File: config.mk
export PLATFORM = asap7
export DESIGN_NAME = tag_cache_wrapper_flat
export DESIGN_NICKNAME = d
export VERILOG_FILES = /design/src/rtl/tag_cache_wrapper_pkg.sv /design/src/rtl/tag_cache_wrapper_if.sv /design/src/rtl/tag_cache_wrapper_tag_line_array.sv /design/src/rtl/tag_cache_wrapper.sv /design/src/flat_wrapper.sv
export SDC_FILE = /design/constraint.sdc
export NUM_CORES = 2
export LEC_CHECK = 0
export ABC_AREA = 1
export BUFFER_PORTS_ARGS = -buffer_cell BUFx4_ASAP7_75t_R
export CAP_MARGIN = 20
export CORE_ASPECT_RATIO = 0.8
export CORE_UTILIZATION = 40
export CORNER = TC
export CTS_BUF_LIST = BUFx4_ASAP7_75t_R
export DETAILED_ROUTE_END_ITERATION = 10
export MAX_ROUTING_LAYER = M5
export PLACE_DENSITY = 0.69
export SYNTH_ARGS = -nofsm -noshare
export SYNTH_HDL_FRONTEND = slang
export SYNTH_SLANG_ARGS = --single-unit
File: constraint.sdc
# times in ps, capacitances in fF
create_clock -name clk -period 610 [get_ports clk]
set_input_delay 91.5 -clock clk [delete_from_list [all_inputs] [get_ports clk]]
set_output_delay 91.5 -clock clk [all_outputs]
set_load 5 [all_outputs]
File: src/rtl/tag_cache_wrapper_pkg.sv
`default_nettype none
// ============================================================================
// Module      : cache_pkg
// Description : Widths, tag-partition base, FSM state encoding, handshake
//               encodings and address-mapping helpers for tag_cache_wrapper.
// Revision    : 1.0 - initial release
// ============================================================================
package cache_pkg;

    localparam int ADDR_W   = 32;
    localparam int DATA_W   = 64;
    localparam int TAG_BITS = 4;
    localparam int ID_W     = 2;
    localparam int N_LINES  = 8;
    localparam int SLOT_W   = $clog2(DATA_W / TAG_BITS);
    localparam int IDX_W    = $clog2(N_LINES);
    localparam int LID_W    = ADDR_W - SLOT_W - IDX_W;

    localparam logic [ADDR_W-1:0] TAG_BASE = 32'h0800_0000;

    localparam logic ACQ_GET     = 1'b0;
    localparam logic ACQ_PUT     = 1'b1;
    localparam logic MEM_RD      = 1'b0;
    localparam logic MEM_WR      = 1'b1;
    localparam logic MEM_ID_DATA = 1'b0;
    localparam logic MEM_ID_TAG  = 1'b1;

    typedef enum logic [2:0] {
        ST_IDLE      = 3'd0,
        ST_WB        = 3'd1,
        ST_FILL_CMD  = 3'd2,
        ST_FILL_RESP = 3'd3,
        ST_DATA_REQ  = 3'd4,
        ST_DATA_RESP = 3'd5,
        ST_GRANT     = 3'd6
    } state_t;

    // Word address of the tag word holding the tag of data word a.
    function automatic logic [ADDR_W-1:0] tag_addr(input logic [ADDR_W-1:0] a);
        return TAG_BASE + (a >> SLOT_W);
    endfunction

    // Which 4-bit slot inside the tag word belongs to data word a.
    function automatic logic [SLOT_W-1:0] tag_slot(input logic [ADDR_W-1:0] a);
        return a[SLOT_W-1:0];
    endfunction

    function automatic logic [IDX_W-1:0] line_idx(input logic [ADDR_W-1:0] a);
        return a[SLOT_W +: IDX_W];
    endfunction

    function automatic logic [LID_W-1:0] line_id(input logic [ADDR_W-1:0] a);
        return a[ADDR_W-1 : SLOT_W + IDX_W];
    endfunction

    function automatic logic [TAG_BITS-1:0] slot_tag(input logic [DATA_W-1:0] word,
                                                     input logic [SLOT_W-1:0] slot);
        return word[slot * TAG_BITS +: TAG_BITS];
    endfunction

endpackage
`default_nettype wire

File: src/rtl/tag_cache_wrapper_if.sv
`default_nettype none
// ============================================================================
// Module      : tag_cache_if
// Description : Client acquire/grant channels and backing-memory
//               cmd/data/resp channels of the tag cache bridge.
//               slave  = the bridge, master = client + memory side.
// Revision    : 1.0 - initial release
// ============================================================================
interface tag_cache_if;
    import cache_pkg::*;

    logic                acq_valid;
    logic                acq_ready;
    logic                acq_put;
    logic [ADDR_W-1:0]   acq_addr;
    logic [DATA_W-1:0]   acq_data;
    logic [TAG_BITS-1:0] acq_tag;
    logic [ID_W-1:0]     acq_id;

    logic                gnt_valid;
    logic                gnt_ready;
    logic                gnt_put;
    logic [DATA_W-1:0]   gnt_data;
    logic [TAG_BITS-1:0] gnt_tag;
    logic [ID_W-1:0]     gnt_id;

    logic                mem_cmd_valid;
    logic                mem_cmd_ready;
    logic                mem_cmd_rw;
    logic [ADDR_W-1:0]   mem_cmd_addr;
    logic                mem_cmd_id;
    logic                mem_data_valid;
    logic                mem_data_ready;
    logic [DATA_W-1:0]   mem_data;
    logic                mem_resp_valid;
    logic                mem_resp_ready;
    logic [DATA_W-1:0]   mem_resp_data;
    logic                mem_resp_id;

    modport slave (
        input  acq_valid, acq_put, acq_addr, acq_data, acq_tag, acq_id,
        output acq_ready,
        output gnt_valid, gnt_put, gnt_data, gnt_tag, gnt_id,
        input  gnt_ready,
        output mem_cmd_valid, mem_cmd_rw, mem_cmd_addr, mem_cmd_id,
        input  mem_cmd_ready,
        output mem_data_valid, mem_data,
        input  mem_data_ready,
        input  mem_resp_valid, mem_resp_data, mem_resp_id,
        output mem_resp_ready
    );

    modport master (
        output acq_valid, acq_put, acq_addr, acq_data, acq_tag, acq_id,
        input  acq_ready,
        input  gnt_valid, gnt_put, gnt_data, gnt_tag, gnt_id,
        output gnt_ready,
        input  mem_cmd_valid, mem_cmd_rw, mem_cmd_addr, mem_cmd_id,
        output mem_cmd_ready,
        input  mem_data_valid, mem_data,
        output mem_data_ready,
        output mem_resp_valid, mem_resp_data, mem_resp_id,
        input  mem_resp_ready
    );

endinterface
`default_nettype wire

File: src/rtl/tag_cache_wrapper_tag_line_array.sv
`default_nettype none
// ============================================================================
// Module      : tag_line_array
// Description : Direct-mapped tag-cache storage, one tag word per line.
//               Combinational read; synchronous line install and single
//               tag-slot update (which marks the line dirty).
// Revision    : 1.0 - initial release
// ============================================================================
module tag_line_array
    import cache_pkg::*;
(
    input  logic                clk,
    input  logic                rst,
    input  logic [IDX_W-1:0]    i_rd_idx,
    output logic                o_rd_valid,
    output logic                o_rd_dirty,
    output logic [LID_W-1:0]    o_rd_lid,
    output logic [DATA_W-1:0]   o_rd_data,
    input  logic                i_inst_en,
    input  logic [IDX_W-1:0]    i_inst_idx,
    input  logic [LID_W-1:0]    i_inst_lid,
    input  logic [DATA_W-1:0]   i_inst_data,
    input  logic                i_slot_en,
    input  logic [IDX_W-1:0]    i_slot_idx,
    input  logic [SLOT_W-1:0]   i_slot,
    input  logic [TAG_BITS-1:0] i_slot_tag
);

    logic [N_LINES-1:0] r_valid;
    logic [N_LINES-1:0] r_dirty;
    logic [LID_W-1:0]   r_lid  [N_LINES];
    logic [DATA_W-1:0]  r_data [N_LINES];

    assign o_rd_valid = r_valid[i_rd_idx];
    assign o_rd_dirty = r_dirty[i_rd_idx];
    assign o_rd_lid   = r_lid[i_rd_idx];
    assign o_rd_data  = r_data[i_rd_idx];

    // Line state: reset invalidates everything, an install yields a clean
    // line, a slot write dirties it.
    always_ff @(posedge clk) begin
        if (rst) begin
            r_valid <= '0;
            r_dirty <= '0;
        end else begin
            if (i_inst_en) begin
                r_valid[i_inst_idx] <= 1'b1;
                r_dirty[i_inst_idx] <= 1'b0;
            end
            if (i_slot_en) begin
                r_dirty[i_slot_idx] <= 1'b1;
            end
        end
    end

    // Line payload: contents are don't-care while the line is invalid.
    always_ff @(posedge clk) begin
        if (i_inst_en) begin
            r_lid[i_inst_idx]  <= i_inst_lid;
            r_data[i_inst_idx] <= i_inst_data;
        end
        if (i_slot_en) begin
            r_data[i_slot_idx][i_slot * TAG_BITS +: TAG_BITS] <= i_slot_tag;
        end
    end

endmodule
`default_nettype wire

File: src/rtl/tag_cache_wrapper.sv
`default_nettype none
// ============================================================================
// Module      : tag_cache_wrapper
// Description : Blocking client-to-memory bridge adding a 4-bit tag per data
//               word. Tags live packed in a partition at TAG_BASE and are
//               cached in a small direct-mapped write-back tag cache.
// Revision    : 1.0 - initial release
// ============================================================================
module tag_cache_wrapper
    import cache_pkg::*;
(
    input  logic      clk,
    input  logic      reset,
    tag_cache_if.slave bus
);

    state_t              r_state;
    state_t              w_state_nxt;
    logic                r_put;
    logic [ADDR_W-1:0]   r_addr;
    logic [DATA_W-1:0]   r_data;
    logic [TAG_BITS-1:0] r_tag;
    logic [ID_W-1:0]     r_id;
    logic                r_cmd_done;
    logic                r_dat_done;
    logic [DATA_W-1:0]   r_gnt_data;
    logic [TAG_BITS-1:0] r_gnt_tag;

    logic                w_line_valid;
    logic                w_line_dirty;
    logic [LID_W-1:0]    w_line_lid;
    logic [DATA_W-1:0]   w_line_data;
    logic [ADDR_W-1:0]   w_look_addr;
    logic                w_hit;
    logic [ADDR_W-1:0]   w_victim_addr;

    logic                w_acq_ready;
    logic                w_gnt_valid;
    logic                w_cmd_valid;
    logic                w_cmd_rw;
    logic                w_cmd_id;
    logic [ADDR_W-1:0]   w_cmd_addr;
    logic                w_dat_valid;
    logic [DATA_W-1:0]   w_dat;
    logic                w_resp_ready;
    logic                w_inst_en;
    logic                w_slot_en;

    logic                w_acq_fire;
    logic                w_cmd_ok;
    logic                w_dat_ok;
    logic                w_resp_tag;
    logic                w_resp_data;

    // In IDLE the lookup must use the incoming address so the hit/victim
    // decision is made in the same cycle the acquire is accepted.
    assign w_look_addr   = (r_state == ST_IDLE) ? bus.acq_addr : r_addr;
    assign w_hit         = w_line_valid && (w_line_lid == line_id(w_look_addr));
    assign w_victim_addr = TAG_BASE + ADDR_W'({w_line_lid, line_idx(r_addr)});

    assign w_acq_fire  = bus.acq_valid && w_acq_ready;
    assign w_cmd_ok    = r_cmd_done || (w_cmd_valid && bus.mem_cmd_ready);
    assign w_dat_ok    = r_dat_done || (w_dat_valid && bus.mem_data_ready);
    assign w_resp_tag  = bus.mem_resp_valid && (bus.mem_resp_id == MEM_ID_TAG);
    assign w_resp_data = bus.mem_resp_valid && (bus.mem_resp_id == MEM_ID_DATA);

    tag_line_array u_lines (
        .clk         (clk),
        .rst         (reset),
        .i_rd_idx    (line_idx(w_look_addr)),
        .o_rd_valid  (w_line_valid),
        .o_rd_dirty  (w_line_dirty),
        .o_rd_lid    (w_line_lid),
        .o_rd_data   (w_line_data),
        .i_inst_en   (w_inst_en),
        .i_inst_idx  (line_idx(r_addr)),
        .i_inst_lid  (line_id(r_addr)),
        .i_inst_data (bus.mem_resp_data),
        .i_slot_en   (w_slot_en),
        .i_slot_idx  (line_idx(r_addr)),
        .i_slot      (tag_slot(r_addr)),
        .i_slot_tag  (r_tag)
    );

    // State register.
    always_ff @(posedge clk) begin
        if (reset) r_state <= ST_IDLE;
        else       r_state <= w_state_nxt;
    end

    // Next state and channel outputs; write channels with separate cmd/data
    // handshakes leave only once both halves have transferred.
    always_comb begin
        w_state_nxt  = r_state;
        w_acq_ready  = 1'b0;
        w_gnt_valid  = 1'b0;
        w_cmd_valid  = 1'b0;
        w_cmd_rw     = MEM_RD;
        w_cmd_id     = MEM_ID_DATA;
        w_cmd_addr   = '0;
        w_dat_valid  = 1'b0;
        w_dat        = '0;
        w_resp_ready = 1'b0;
        w_inst_en    = 1'b0;
        w_slot_en    = 1'b0;
        case (r_state)
            ST_IDLE: begin
                w_acq_ready = 1'b1;
                if (bus.acq_valid) begin
                    if (bus.acq_addr >= TAG_BASE)          w_state_nxt = ST_GRANT;
                    else if (w_hit)                        w_state_nxt = ST_DATA_REQ;
                    else if (w_line_valid && w_line_dirty) w_state_nxt = ST_WB;
                    else                                   w_state_nxt = ST_FILL_CMD;
                end
            end
            ST_WB: begin
                w_cmd_valid = !r_cmd_done;
                w_cmd_rw    = MEM_WR;
                w_cmd_id    = MEM_ID_TAG;
                w_cmd_addr  = w_victim_addr;
                w_dat_valid = !r_dat_done;
                w_dat       = w_line_data;
                if (w_cmd_ok && w_dat_ok) w_state_nxt = ST_FILL_CMD;
            end
            ST_FILL_CMD: begin
                w_cmd_valid = 1'b1;
                w_cmd_id    = MEM_ID_TAG;
                w_cmd_addr  = tag_addr(r_addr);
                if (bus.mem_cmd_ready) w_state_nxt = ST_FILL_RESP;
            end
            ST_FILL_RESP: begin
                w_resp_ready = 1'b1;
                if (w_resp_tag) begin
                    w_inst_en   = 1'b1;
                    w_state_nxt = ST_DATA_REQ;
                end
            end
            ST_DATA_REQ: begin
                w_cmd_valid = !r_cmd_done;
                w_cmd_id    = MEM_ID_DATA;
                w_cmd_addr  = r_addr;
                if (r_put == ACQ_PUT) begin
                    w_cmd_rw    = MEM_WR;
                    w_dat_valid = !r_dat_done;
                    w_dat       = r_data;
                    if (w_cmd_ok && w_dat_ok) begin
                        w_slot_en   = 1'b1;
                        w_state_nxt = ST_GRANT;
                    end
                end else if (bus.mem_cmd_ready) begin
                    w_state_nxt = ST_DATA_RESP;
                end
            end
            ST_DATA_RESP: begin
                w_resp_ready = 1'b1;
                if (w_resp_data) w_state_nxt = ST_GRANT;
            end
            ST_GRANT: begin
                w_gnt_valid = 1'b1;
                if (bus.gnt_ready) w_state_nxt = ST_IDLE;
            end
            default: w_state_nxt = ST_IDLE;
        endcase
    end

    // Transaction fields, half-done write flags and grant payload.
    always_ff @(posedge clk) begin
        if (reset) begin
            r_put      <= 1'b0;
            r_addr     <= '0;
            r_data     <= '0;
            r_tag      <= '0;
            r_id       <= '0;
            r_cmd_done <= 1'b0;
            r_dat_done <= 1'b0;
            r_gnt_data <= '0;
            r_gnt_tag  <= '0;
        end else begin
            r_cmd_done <= (w_state_nxt == r_state) && w_cmd_ok;
            r_dat_done <= (w_state_nxt == r_state) && w_dat_ok;
            if (w_acq_fire) begin
                r_put      <= bus.acq_put;
                r_addr     <= bus.acq_addr;
                r_data     <= bus.acq_data;
                r_tag      <= bus.acq_tag;
                r_id       <= bus.acq_id;
                r_gnt_data <= '0;
                r_gnt_tag  <= '0;
            end
            if ((r_state == ST_DATA_RESP) && w_resp_data) begin
                r_gnt_data <= bus.mem_resp_data;
                r_gnt_tag  <= slot_tag(w_line_data, tag_slot(r_addr));
            end
        end
    end

    assign bus.acq_ready      = w_acq_ready;
    assign bus.gnt_valid      = w_gnt_valid;
    assign bus.gnt_put        = r_put;
    assign bus.gnt_data       = r_gnt_data;
    assign bus.gnt_tag        = r_gnt_tag;
    assign bus.gnt_id         = r_id;
    assign bus.mem_cmd_valid  = w_cmd_valid;
    assign bus.mem_cmd_rw     = w_cmd_rw;
    assign bus.mem_cmd_addr   = w_cmd_addr;
    assign bus.mem_cmd_id     = w_cmd_id;
    assign bus.mem_data_valid = w_dat_valid;
    assign bus.mem_data       = w_dat;
    assign bus.mem_resp_ready = w_resp_ready;

endmodule
`default_nettype wire

File: src/flat_wrapper.sv
// flat-port wrapper written by rule: the top's interface ports become plain ports
module tag_cache_wrapper_flat import cache_pkg::*;
  (clk, reset, bus_acq_valid, bus_acq_put, bus_acq_addr, bus_acq_data, bus_acq_tag, bus_acq_id, bus_acq_ready, bus_gnt_valid, bus_gnt_put, bus_gnt_data, bus_gnt_tag, bus_gnt_id, bus_gnt_ready, bus_mem_cmd_valid, bus_mem_cmd_rw, bus_mem_cmd_addr, bus_mem_cmd_id, bus_mem_cmd_ready, bus_mem_data_valid, bus_mem_data, bus_mem_data_ready, bus_mem_resp_valid, bus_mem_resp_data, bus_mem_resp_id, bus_mem_resp_ready);
  tag_cache_if bus_i ();
  input  logic clk;
  input  logic reset;
  input wire logic [$bits(bus_i.acq_valid)-1:0] bus_acq_valid;
  input wire logic [$bits(bus_i.acq_put)-1:0] bus_acq_put;
  input wire logic [$bits(bus_i.acq_addr)-1:0] bus_acq_addr;
  input wire logic [$bits(bus_i.acq_data)-1:0] bus_acq_data;
  input wire logic [$bits(bus_i.acq_tag)-1:0] bus_acq_tag;
  input wire logic [$bits(bus_i.acq_id)-1:0] bus_acq_id;
  output wire logic [$bits(bus_i.acq_ready)-1:0] bus_acq_ready;
  output wire logic [$bits(bus_i.gnt_valid)-1:0] bus_gnt_valid;
  output wire logic [$bits(bus_i.gnt_put)-1:0] bus_gnt_put;
  output wire logic [$bits(bus_i.gnt_data)-1:0] bus_gnt_data;
  output wire logic [$bits(bus_i.gnt_tag)-1:0] bus_gnt_tag;
  output wire logic [$bits(bus_i.gnt_id)-1:0] bus_gnt_id;
  input wire logic [$bits(bus_i.gnt_ready)-1:0] bus_gnt_ready;
  output wire logic [$bits(bus_i.mem_cmd_valid)-1:0] bus_mem_cmd_valid;
  output wire logic [$bits(bus_i.mem_cmd_rw)-1:0] bus_mem_cmd_rw;
  output wire logic [$bits(bus_i.mem_cmd_addr)-1:0] bus_mem_cmd_addr;
  output wire logic [$bits(bus_i.mem_cmd_id)-1:0] bus_mem_cmd_id;
  input wire logic [$bits(bus_i.mem_cmd_ready)-1:0] bus_mem_cmd_ready;
  output wire logic [$bits(bus_i.mem_data_valid)-1:0] bus_mem_data_valid;
  output wire logic [$bits(bus_i.mem_data)-1:0] bus_mem_data;
  input wire logic [$bits(bus_i.mem_data_ready)-1:0] bus_mem_data_ready;
  input wire logic [$bits(bus_i.mem_resp_valid)-1:0] bus_mem_resp_valid;
  input wire logic [$bits(bus_i.mem_resp_data)-1:0] bus_mem_resp_data;
  input wire logic [$bits(bus_i.mem_resp_id)-1:0] bus_mem_resp_id;
  output wire logic [$bits(bus_i.mem_resp_ready)-1:0] bus_mem_resp_ready;
  assign bus_i.acq_valid = bus_acq_valid;
  assign bus_i.acq_put = bus_acq_put;
  assign bus_i.acq_addr = bus_acq_addr;
  assign bus_i.acq_data = bus_acq_data;
  assign bus_i.acq_tag = bus_acq_tag;
  assign bus_i.acq_id = bus_acq_id;
  assign bus_acq_ready = bus_i.acq_ready;
  assign bus_gnt_valid = bus_i.gnt_valid;
  assign bus_gnt_put = bus_i.gnt_put;
  assign bus_gnt_data = bus_i.gnt_data;
  assign bus_gnt_tag = bus_i.gnt_tag;
  assign bus_gnt_id = bus_i.gnt_id;
  assign bus_i.gnt_ready = bus_gnt_ready;
  assign bus_mem_cmd_valid = bus_i.mem_cmd_valid;
  assign bus_mem_cmd_rw = bus_i.mem_cmd_rw;
  assign bus_mem_cmd_addr = bus_i.mem_cmd_addr;
  assign bus_mem_cmd_id = bus_i.mem_cmd_id;
  assign bus_i.mem_cmd_ready = bus_mem_cmd_ready;
  assign bus_mem_data_valid = bus_i.mem_data_valid;
  assign bus_mem_data = bus_i.mem_data;
  assign bus_i.mem_data_ready = bus_mem_data_ready;
  assign bus_i.mem_resp_valid = bus_mem_resp_valid;
  assign bus_i.mem_resp_data = bus_mem_resp_data;
  assign bus_i.mem_resp_id = bus_mem_resp_id;
  assign bus_mem_resp_ready = bus_i.mem_resp_ready;
  tag_cache_wrapper u_core (.clk(clk), .reset(reset), .bus(bus_i));
endmodule
; Word-level counts from Yosys, hierarchy flattened
; Memory sizes are Yosys's and may differ from the RTL's.
; Index checks and enable logic that the tools add are counted.
[totals]
reg_bits = 192
ram_bits = 712
in_bits = 175
out_inout_bits = 174
n_memories = 2
[memory_table]
columns = memory, words, word_bits, read_ports, rd_clocked_by_memory_dff, wr, line_no
row1 = u_core.u_lines.r_data, 8, 64, 1, 0, 1, tag_cache_wrapper_tag_line_array.sv:32  ; logic [DATA_W-1:0] r_data [N_LINES];
row2 = u_core.u_lines.r_lid, 8, 25, 1, 0, 1, tag_cache_wrapper_tag_line_array.sv:31  ; logic [LID_W-1:0] r_lid [N_LINES];
[classes]
addsub = 3
order_cmp = 4
n_eq_ne = 8
shift = 3
n_mux = 112
bitwise_logic = 69
reduce_logical = 21
[ops]
columns = op, n
row1 = $mux W64, 4
row2 = $pmux W64 S2, 1
row3 = $pmux W32 S3, 1
row4 = $mux W1, 81
row5 = $or A1 B1 Y1, 64
row6 = $shift A4 B34 Y64 const A, 1
row7 = $shiftx A4 B34 Y64, 1
row8 = $shiftx A64 B7 Y4, 1
row9 = $add A28 B28 Y29 const A, 2
row10 = $neg A6 Y34, 1
row11 = $mux W3, 11
row12 = $ge A32 B28 Y1 const B, 1
row13 = $mux W32, 1
row14 = $eq A25 B25 Y1, 1
row15 = $mux W8, 3
row16 = $pmux W3 S7, 1
row17 = $or A8 B8 Y8, 2
row18 = $logic_and A1 B1 Y1, 12
row19 = $eq A3 B3 Y1 const B, 3
row20 = $and A8 B8 Y8, 1
row21 = $lt A3 B4 Y1 const B, 2
row22 = $mux W4, 2
row23 = $not A8 Y8, 1
row24 = $bmux W1 S3, 2
row25 = other kinds (13), 20

; Longest topological paths before layout
[logic_depth]
ltp_word = 12
depth_mapped = 21
depth_no_buf = 18

; Cells and area by module
; From an unflattened synthesis, not the netlist that was laid out.
[unflattened]
hier_cells = 7044
area_unflattened_um2 = 830.754
[modules_own_cells]
columns = module, n_inst, cells_each, area_per_inst_um2
row1 = tag_line_array, 1, 5583, 663.142
row2 = tag_cache_wrapper, 1, 1461, 167.612

; Worst setup path after synthesis
; No wires, ideal clock.
[synth_timing]
kind = register -> output
start = reg u_core.r_state[1]
end = out bus_mem_data[59]
t_arrival_ps = 407.9
t_required_ps = 518.5
setup_slack_ps = 110.6
stages_incl_launch_ff = 13
n_path_buf = 5
cell_sequence = DFFHQNx1 > AND2x4 > AOI21x1 > BUFx3 > NOR2x1 > BUFx3 > BUFx3 > BUFx2 > BUFx2 > OA21x2 > OA21x2 > AO21x1 > AO32x1
[synth_between]
elab_chain_len = 4
word_cells_on_any_way = 6
classes_between = eq/ne: 2 / mux: 2 / reduce/logical: 1 / memory: 1
[synth_lines]
columns = item, line_no
row1 = start: declaration, tag_cache_wrapper.sv:17  ; state_t r_state;
row2 = start signal: assignment, tag_cache_wrapper.sv:88  ; else r_state <= w_state_nxt;
row3 = $logic_not A3 Y1, tag_cache_wrapper.sv:57  ; assign w_look_addr = (r_state == ST_IDLE) ? bus.acq_addr : r_addr;
row4 = $mux W32, tag_cache_wrapper.sv:57
row5 = $mem_v2 Z8 W64, -
row6 = $pmux W64 S2 *, tag_cache_wrapper.sv:106  ; case (r_state)
row7 = end: declaration, flat_wrapper.sv:26  ; output wire logic [$bits(bus_i.mem_data)-1:0] bus_mem_data;
; Mark *: on every way between the ends. The rest lies on a longest branch, timed or not.

; Worst setup path after layout
[layout_timing]
start = reg u_core.r_state[0]
end = out bus_mem_cmd_addr[17]
[layout_between]
elab_chain_len = 5
word_cells_on_any_way = 8
classes_between = add/sub: 1 / eq/ne: 3 / mux: 2 / reduce/logical: 1 / memory: 1
[layout_lines]
columns = item, line_no
row1 = $logic_not A3 Y1, tag_cache_wrapper.sv:57
row2 = $mux W32, tag_cache_wrapper.sv:57
row3 = $mem_v2 Z8 W25, -
row4 = $add A28 B28 Y29, tag_cache_wrapper.sv:59  ; assign w_victim_addr = TAG_BASE + ADDR_W'({w_line_lid, line_idx(r_addr)});
row5 = $pmux W32 S3 *, tag_cache_wrapper.sv:106
row6 = end: declaration, flat_wrapper.sv:22  ; output wire logic [$bits(bus_i.mem_cmd_addr)-1:0] bus_mem_cmd_addr;
; Marked as above.

==> flow_summary.html <==
<table>
<tr><th>Metric</th><th>Value</th></tr>
<tr><th colspan="2">Timing</th></tr>
<tr><td>Upper clock frequency limit</td><td>between 1000 and 1500 MHz</td></tr>
<tr><td>RSZ-0062 raised after global routing</td><td>yes</td></tr>
<tr><td>Smallest hold slack</td><td>15.2 ps</td></tr>
<tr><td>Slack of the critical path</td><td>-57.5 ps</td></tr>
<tr><td>Post-layout min period</td><td>668 ps</td></tr>
<tr><td>Setup Viol. Count Final</td><td>90</td></tr>
<tr><td>Number of max-slew violations in the final report</td><td>0</td></tr>
<tr><td>Pin slew with the least headroom to its limit</td><td>approximately 270 ps</td></tr>
<tr><td>Period utilization</td><td>1.09</td></tr>
<tr><td>Setup Skew</td><td>13.7 ps</td></tr>
<tr><td>Final count of hold timing violations</td><td>0</td></tr>
<tr><td>Worst max-slew margin expressed relative to the limit</td><td>0.146</td></tr>
<tr><th colspan="2">Clocking</th></tr>
<tr><td>TritonCTS clock tree</td><td>done</td></tr>
<tr><td>Clock buffers created by TritonCTS</td><td>around 160</td></tr>
<tr><td>Clock insertion delay at the later pin of the skew report</td><td>around 130 ps</td></tr>
<tr><td>CTS clk-pin slew, worst paths</td><td>19 ps</td></tr>
<tr><td>Clk sink count</td><td>904</td></tr>
<tr><td>Cell at the root of the clock tree</td><td>BUFx4_ASAP7_75t_R</td></tr>
<tr><td>Depth of the CTS H-tree</td><td>4</td></tr>
<tr><td>Number of buffers on the longest clock path</td><td>3</td></tr>
<tr><th colspan="2">Route</th></tr>
<tr><td>Highest signal layer in the routed design</td><td>M5</td></tr>
<tr><td>Iteration-0 DRC Markers</td><td>1403</td></tr>
<tr><td>Wire length after detailed routing</td><td>approximately 22000 um</td></tr>
<tr><td>Routed len/inst</td><td>3.01 um</td></tr>
<tr><td>Number of iterations in the first detailed-routing pass</td><td>5</td></tr>
<tr><td>Final antenna-violating net count</td><td>0</td></tr>
<tr><td>Via count</td><td>roughly 59000</td></tr>
<tr><td>Sum of M3 wire segment lengths after detailed routing</td><td>between 9000 and 10000 um</td></tr>
<tr><td>Via density per instance</td><td>8.07</td></tr>
<tr><td>Length of routed wiring on M2</td><td>8050 um</td></tr>
<tr><td>M4 routed WL</td><td>~4000 um</td></tr>
<tr><td>Final routed DRC violation total</td><td>0</td></tr>
<tr><th colspan="2">Floorplanning</th></tr>
<tr><td>Top Ports</td><td>349</td></tr>
<tr><td>X dimension of the die</td><td>49.6 um</td></tr>
<tr><td>Initial core utilization</td><td>0.403</td></tr>
<tr><td>Die H</td><td>40.1 um</td></tr>
<tr><td>Die ar.</td><td>1990 um2</td></tr>
<tr><td>Row Count</td><td>140</td></tr>
<tr><td>Core area</td><td>1800 um2</td></tr>
<tr><th colspan="2">GRT</th></tr>
<tr><td>Wire length of the first global-routing pass</td><td>30700 um</td></tr>
<tr><td>Overflow left after global routing</td><td>0</td></tr>
<tr><td>Number of global-route vias before repair</td><td>50100</td></tr>
<tr><td>GRT Resource Usage Total</td><td>0.164</td></tr>
<tr><td>Maximum number of pins on one net before global-route repair</td><td>86</td></tr>
<tr><th colspan="2">Min path</th></tr>
<tr><td>Start point of the worst min-delay path</td><td>bus_acq_data[23]</td></tr>
<tr><td>Min-delay worst type</td><td>input pin to register</td></tr>
<tr><th colspan="2">Run status</th></tr>
<tr><td>Run status</td><td>finished, violations left</td></tr>
<tr><td>Violated checks</td><td>setup timing</td></tr>
<tr><th colspan="2">Power</th></tr>
<tr><td>Sw Pwr</td><td>around 0.0028 W</td></tr>
<tr><td>Combinational cell fraction of total power</td><td>0.510</td></tr>
<tr><td>Clk network pwr share</td><td>0.194</td></tr>
<tr><td>Switching Share</td><td>0.404</td></tr>
<tr><td>Worst IR Drop VDD</td><td>4830 uV</td></tr>
<tr><td>Pwr/cell area</td><td>roughly 8600 nW/um2</td></tr>
<tr><td>Internal power</td><td>around 0.0042 W</td></tr>
<tr><td>Leakage power</td><td>815 nW</td></tr>
<tr><td>Total power consumption of the routed design</td><td>0.00704 W</td></tr>
<tr><td>Sequential power share</td><td>0.296</td></tr>
<tr><th colspan="2">Logic synthesis</th></tr>
<tr><td>Yosys warns</td><td>1</td></tr>
<tr><td>Net count after synthesis</td><td>between 6000 and 7000</td></tr>
<tr><td>Netlist cell types</td><td>40</td></tr>
<tr><td>Flip-flop and latch count after synthesis</td><td>around 900</td></tr>
<tr><td>Synth async-reset ratio</td><td>0</td></tr>
<tr><td>Synth Flop Type</td><td>DFFHQNx1_ASAP7_75t_R</td></tr>
<tr><td>Post-Syn Area</td><td>725 um2</td></tr>
<tr><td>Synthesized area per cell</td><td>0.114 um2</td></tr>
<tr><td>Share of synthesized area occupied by flip-flops and latches</td><td>0.364</td></tr>
<tr><td>Count of mapped cells out of synthesis</td><td>6357</td></tr>
<tr><th colspan="2">Setup path</th></tr>
<tr><td>Reg-to-reg startpoint</td><td>u_core.r_state[0]</td></tr>
<tr><td>Timing startpoint of the critical path</td><td>u_core.r_state[0]</td></tr>
<tr><td>Type of element launching the critical path</td><td>register</td></tr>
<tr><td>Sort of element at the end of the critical path</td><td>output port</td></tr>
<tr><td>Endpoint arrival time on the critical path</td><td>576 ps</td></tr>
<tr><td>Required time of the critical path</td><td>between 500 and 600 ps</td></tr>
<tr><td>Kind of critical path</td><td>register to output port</td></tr>
<tr><td>CP max FO</td><td>12</td></tr>
<tr><th colspan="2">Final layout</th></tr>
<tr><td>Synth-to-Final Area Change</td><td>13.0%</td></tr>
<tr><td>Filler cell count</td><td>8497</td></tr>
<tr><td>Ratio of cells with drive above 1 in the final layout</td><td>0.253</td></tr>
<tr><td>Diode insertion count for antenna repair</td><td>0</td></tr>
<tr><td>Nets</td><td>7032</td></tr>
<tr><th colspan="2">Place</th></tr>
<tr><td>Final RePlAce weighted congestion</td><td>0.677</td></tr>
<tr><td>Number of buffers added on ports</td><td>348</td></tr>
<tr><td>HPWL reported at the end of detailed placement</td><td>14000 um</td></tr>
<tr><td>Worst setup slack after placement</td><td>49.2 ps</td></tr>
<tr><th colspan="2">Flow run</th></tr>
<tr><td>Count of max-cap constraint violations</td><td>0</td></tr>
</table>
-- cell type report --
class,instances,area [um2],share of cell area
Clock inverter,43,2.80,0.00342
Tap cell,351,10.2,0.0125
Timing Repair Buffer,935,103,0.125
Inverter,1023,45.5,0.0556
Timing Repair inverter,3,0.525,0.000641
Clock buffer,227,23.2,0.0283
Sequential cell,904,264,0.322
Multi-Input combinational cell,3829,370,0.452
-- sequential cells by signal, summed over array words and instances (netlist names) --
signal	count
u_core.bus.gnt_tag	4
u_core.u_lines.r_dirty	8
u_core.u_lines.r_lid	200
u_core.r_cmd_done	1
u_core.r_tag	4
u_core.u_lines.r_data	512
u_core.r_data	64
u_core.bus.gnt_put	1
u_core.r_dat_done	1
u_core.bus.gnt_id	2
u_core.r_state	3
u_core.bus.gnt_data	64
u_core.u_lines.r_valid	8
u_core.r_addr	32
-- cells in the mapped netlist (2+ instances only) --
cell	instances	area, um2
NAND2x1_ASAP7_75t_R	288	25.2
AO32x1_ASAP7_75t_R	100	11.7
NOR3x2_ASAP7_75t_R	2	0.583
OR4x1_ASAP7_75t_R	3	0.306
XOR2x2_ASAP7_75t_R	3	0.481
OA21x2_ASAP7_75t_R	269	27.5
AND3x1_ASAP7_75t_R	248	21.7
NAND2x2_ASAP7_75t_R	4	0.583
BUFx2_ASAP7_75t_R	494	36.0
OA22x2_ASAP7_75t_R	14	2.04
NOR2x2_ASAP7_75t_R	2	0.292
INVx1_ASAP7_75t_R	1010	44.2
BUFx3_ASAP7_75t_R	86	7.52
OAI22x1_ASAP7_75t_R	63	9.19
AOI22x1_ASAP7_75t_R	2	0.292
AOI221x1_ASAP7_75t_R	2	0.408
BUFx4f_ASAP7_75t_R	3	0.350
AND2x4_ASAP7_75t_R	2	0.292
OR3x1_ASAP7_75t_R	14	1.22
AOI21x1_ASAP7_75t_R	299	34.9
AO21x1_ASAP7_75t_R	1340	117
OR2x2_ASAP7_75t_R	2	0.175
OAI21x1_ASAP7_75t_R	262	30.6
NOR3x1_ASAP7_75t_R	9	1.44
INVx3_ASAP7_75t_R	6	0.437
NOR2x1_ASAP7_75t_R	668	58.4
BUFx6f_ASAP7_75t_R	13	1.90
NAND3x1_ASAP7_75t_R	22	3.53
INVx2_ASAP7_75t_R	7	0.408
AO221x1_ASAP7_75t_R	20	2.92
AND2x2_ASAP7_75t_R	124	10.8
OA211x2_ASAP7_75t_R	62	7.23
DFFHQNx1_ASAP7_75t_R	904	264
BUFx5_ASAP7_75t_R	4	0.467
-- power by group through the flow --
| stage | clock [W] | combinational (W) | sequential [W] |
|---|---|---|---|
| finish | 0.00137 | 0.00359 | 0.00208 |
| global route | 0.00143 | 0.00367 | 0.00209 |
| CTS | 0.00136 | 0.00331 | 0.00208 |
| detailed placement | 0 | 0.00286 | 0.00215 |
| global placement | 0 | 0.00286 | 0.00215 |
| floorplan | 0 | 0.00233 | 0.00213 |
-- repair_timing --
item,4_1_cts,5_1_grt
hold endpoints to repair,170,7
pin swaps,80,70
hold buffers,245,7
setup buffers,88,84
endpoints found under the setup margin,90,90
cloned,21,14
resized for setup,337,89
-- routing by layer --
metal | global-route usage | vias up
M5 | 0.0230 | 0
M1 | - | 21700
M3 | 0.223 | 5092
M4 | 0.0666 | 597
M6 | - | 0
M2 | 0.309 | 31700
M7 | - | -
-- metrics by stage --
step           setup TNS [ps]  cells  utilization  instance area, um2
2_1_floorplan               0   6357            -                 725
3_3_place_gp                0   6590        0.412                 739
3_5_place_dp                0   6590        0.412                 739
4_1_cts                 -1006   7212        0.448                 805
5_1_grt                 -5461   7315        0.456                 819
6_report                -3645   7315        0.456                 819
-- critical path, stage by stage (launching register included) --
cell and delay [ps]:
DFFHQNx2_ASAP7_75t_R 75, AND2x4_ASAP7_75t_R 31, BUFx6f_ASAP7_75t_R 17, BUFx6f_ASAP7_75t_R 16, NAND2x2_ASAP7_75t_R 16, OAI21x1_ASAP7_75t_R 15, BUFx6f_ASAP7_75t_R 27, BUFx6f_ASAP7_75t_R 26
CKINVDCx8_ASAP7_75t_R 14, BUFx16f_ASAP7_75t_R 27, AOI21x1_ASAP7_75t_R 16, INVx1_ASAP7_75t_R 13, NAND2x1_ASAP7_75t_R 17, NAND2x1_ASAP7_75t_R 16, NOR2x1_ASAP7_75t_R 17, AO221x1_ASAP7_75t_R 45
BUFx6f_ASAP7_75t_R 27
-- cells by family after synthesis --
kind of cell              share of synthesized area
DFF                                           0.364
and+or+nand+nor                               0.173
buffers and inverters                         0.126
AOI/OAI and AO/OA                             0.337
xor gates and xnor gates                   0.000664
-- final timing paths --
kind / to / cells past startpoint / slack (ps)
max: bus_mem_cmd_addr[17] / 16 / -58
min: u_core.r_data[23] / 3 / 15
max reg2reg: u_core.r_dat_done / 20 / 29
min reg2reg: u_core.u_lines.r_data[1][56] / 2 / 65
-- cells in the final DEF, fill, tap and decap left out, types with 185 or more instances in the layout --
master,instances
AND3x1_ASAP7_75t_R,247
AO21x1_ASAP7_75t_R,1318
AOI21x1_ASAP7_75t_R,299
BUFx2_ASAP7_75t_R,252
BUFx3_ASAP7_75t_R,185
BUFx4_ASAP7_75t_R,500
DFFHQNx1_ASAP7_75t_R,901
INVx1_ASAP7_75t_R,993
NAND2x1_ASAP7_75t_R,286
NOR2x1_ASAP7_75t_R,666
OA21x2_ASAP7_75t_R,269
OAI21x1_ASAP7_75t_R,262
Note: power is estimated with default switching activity, not from simulation.
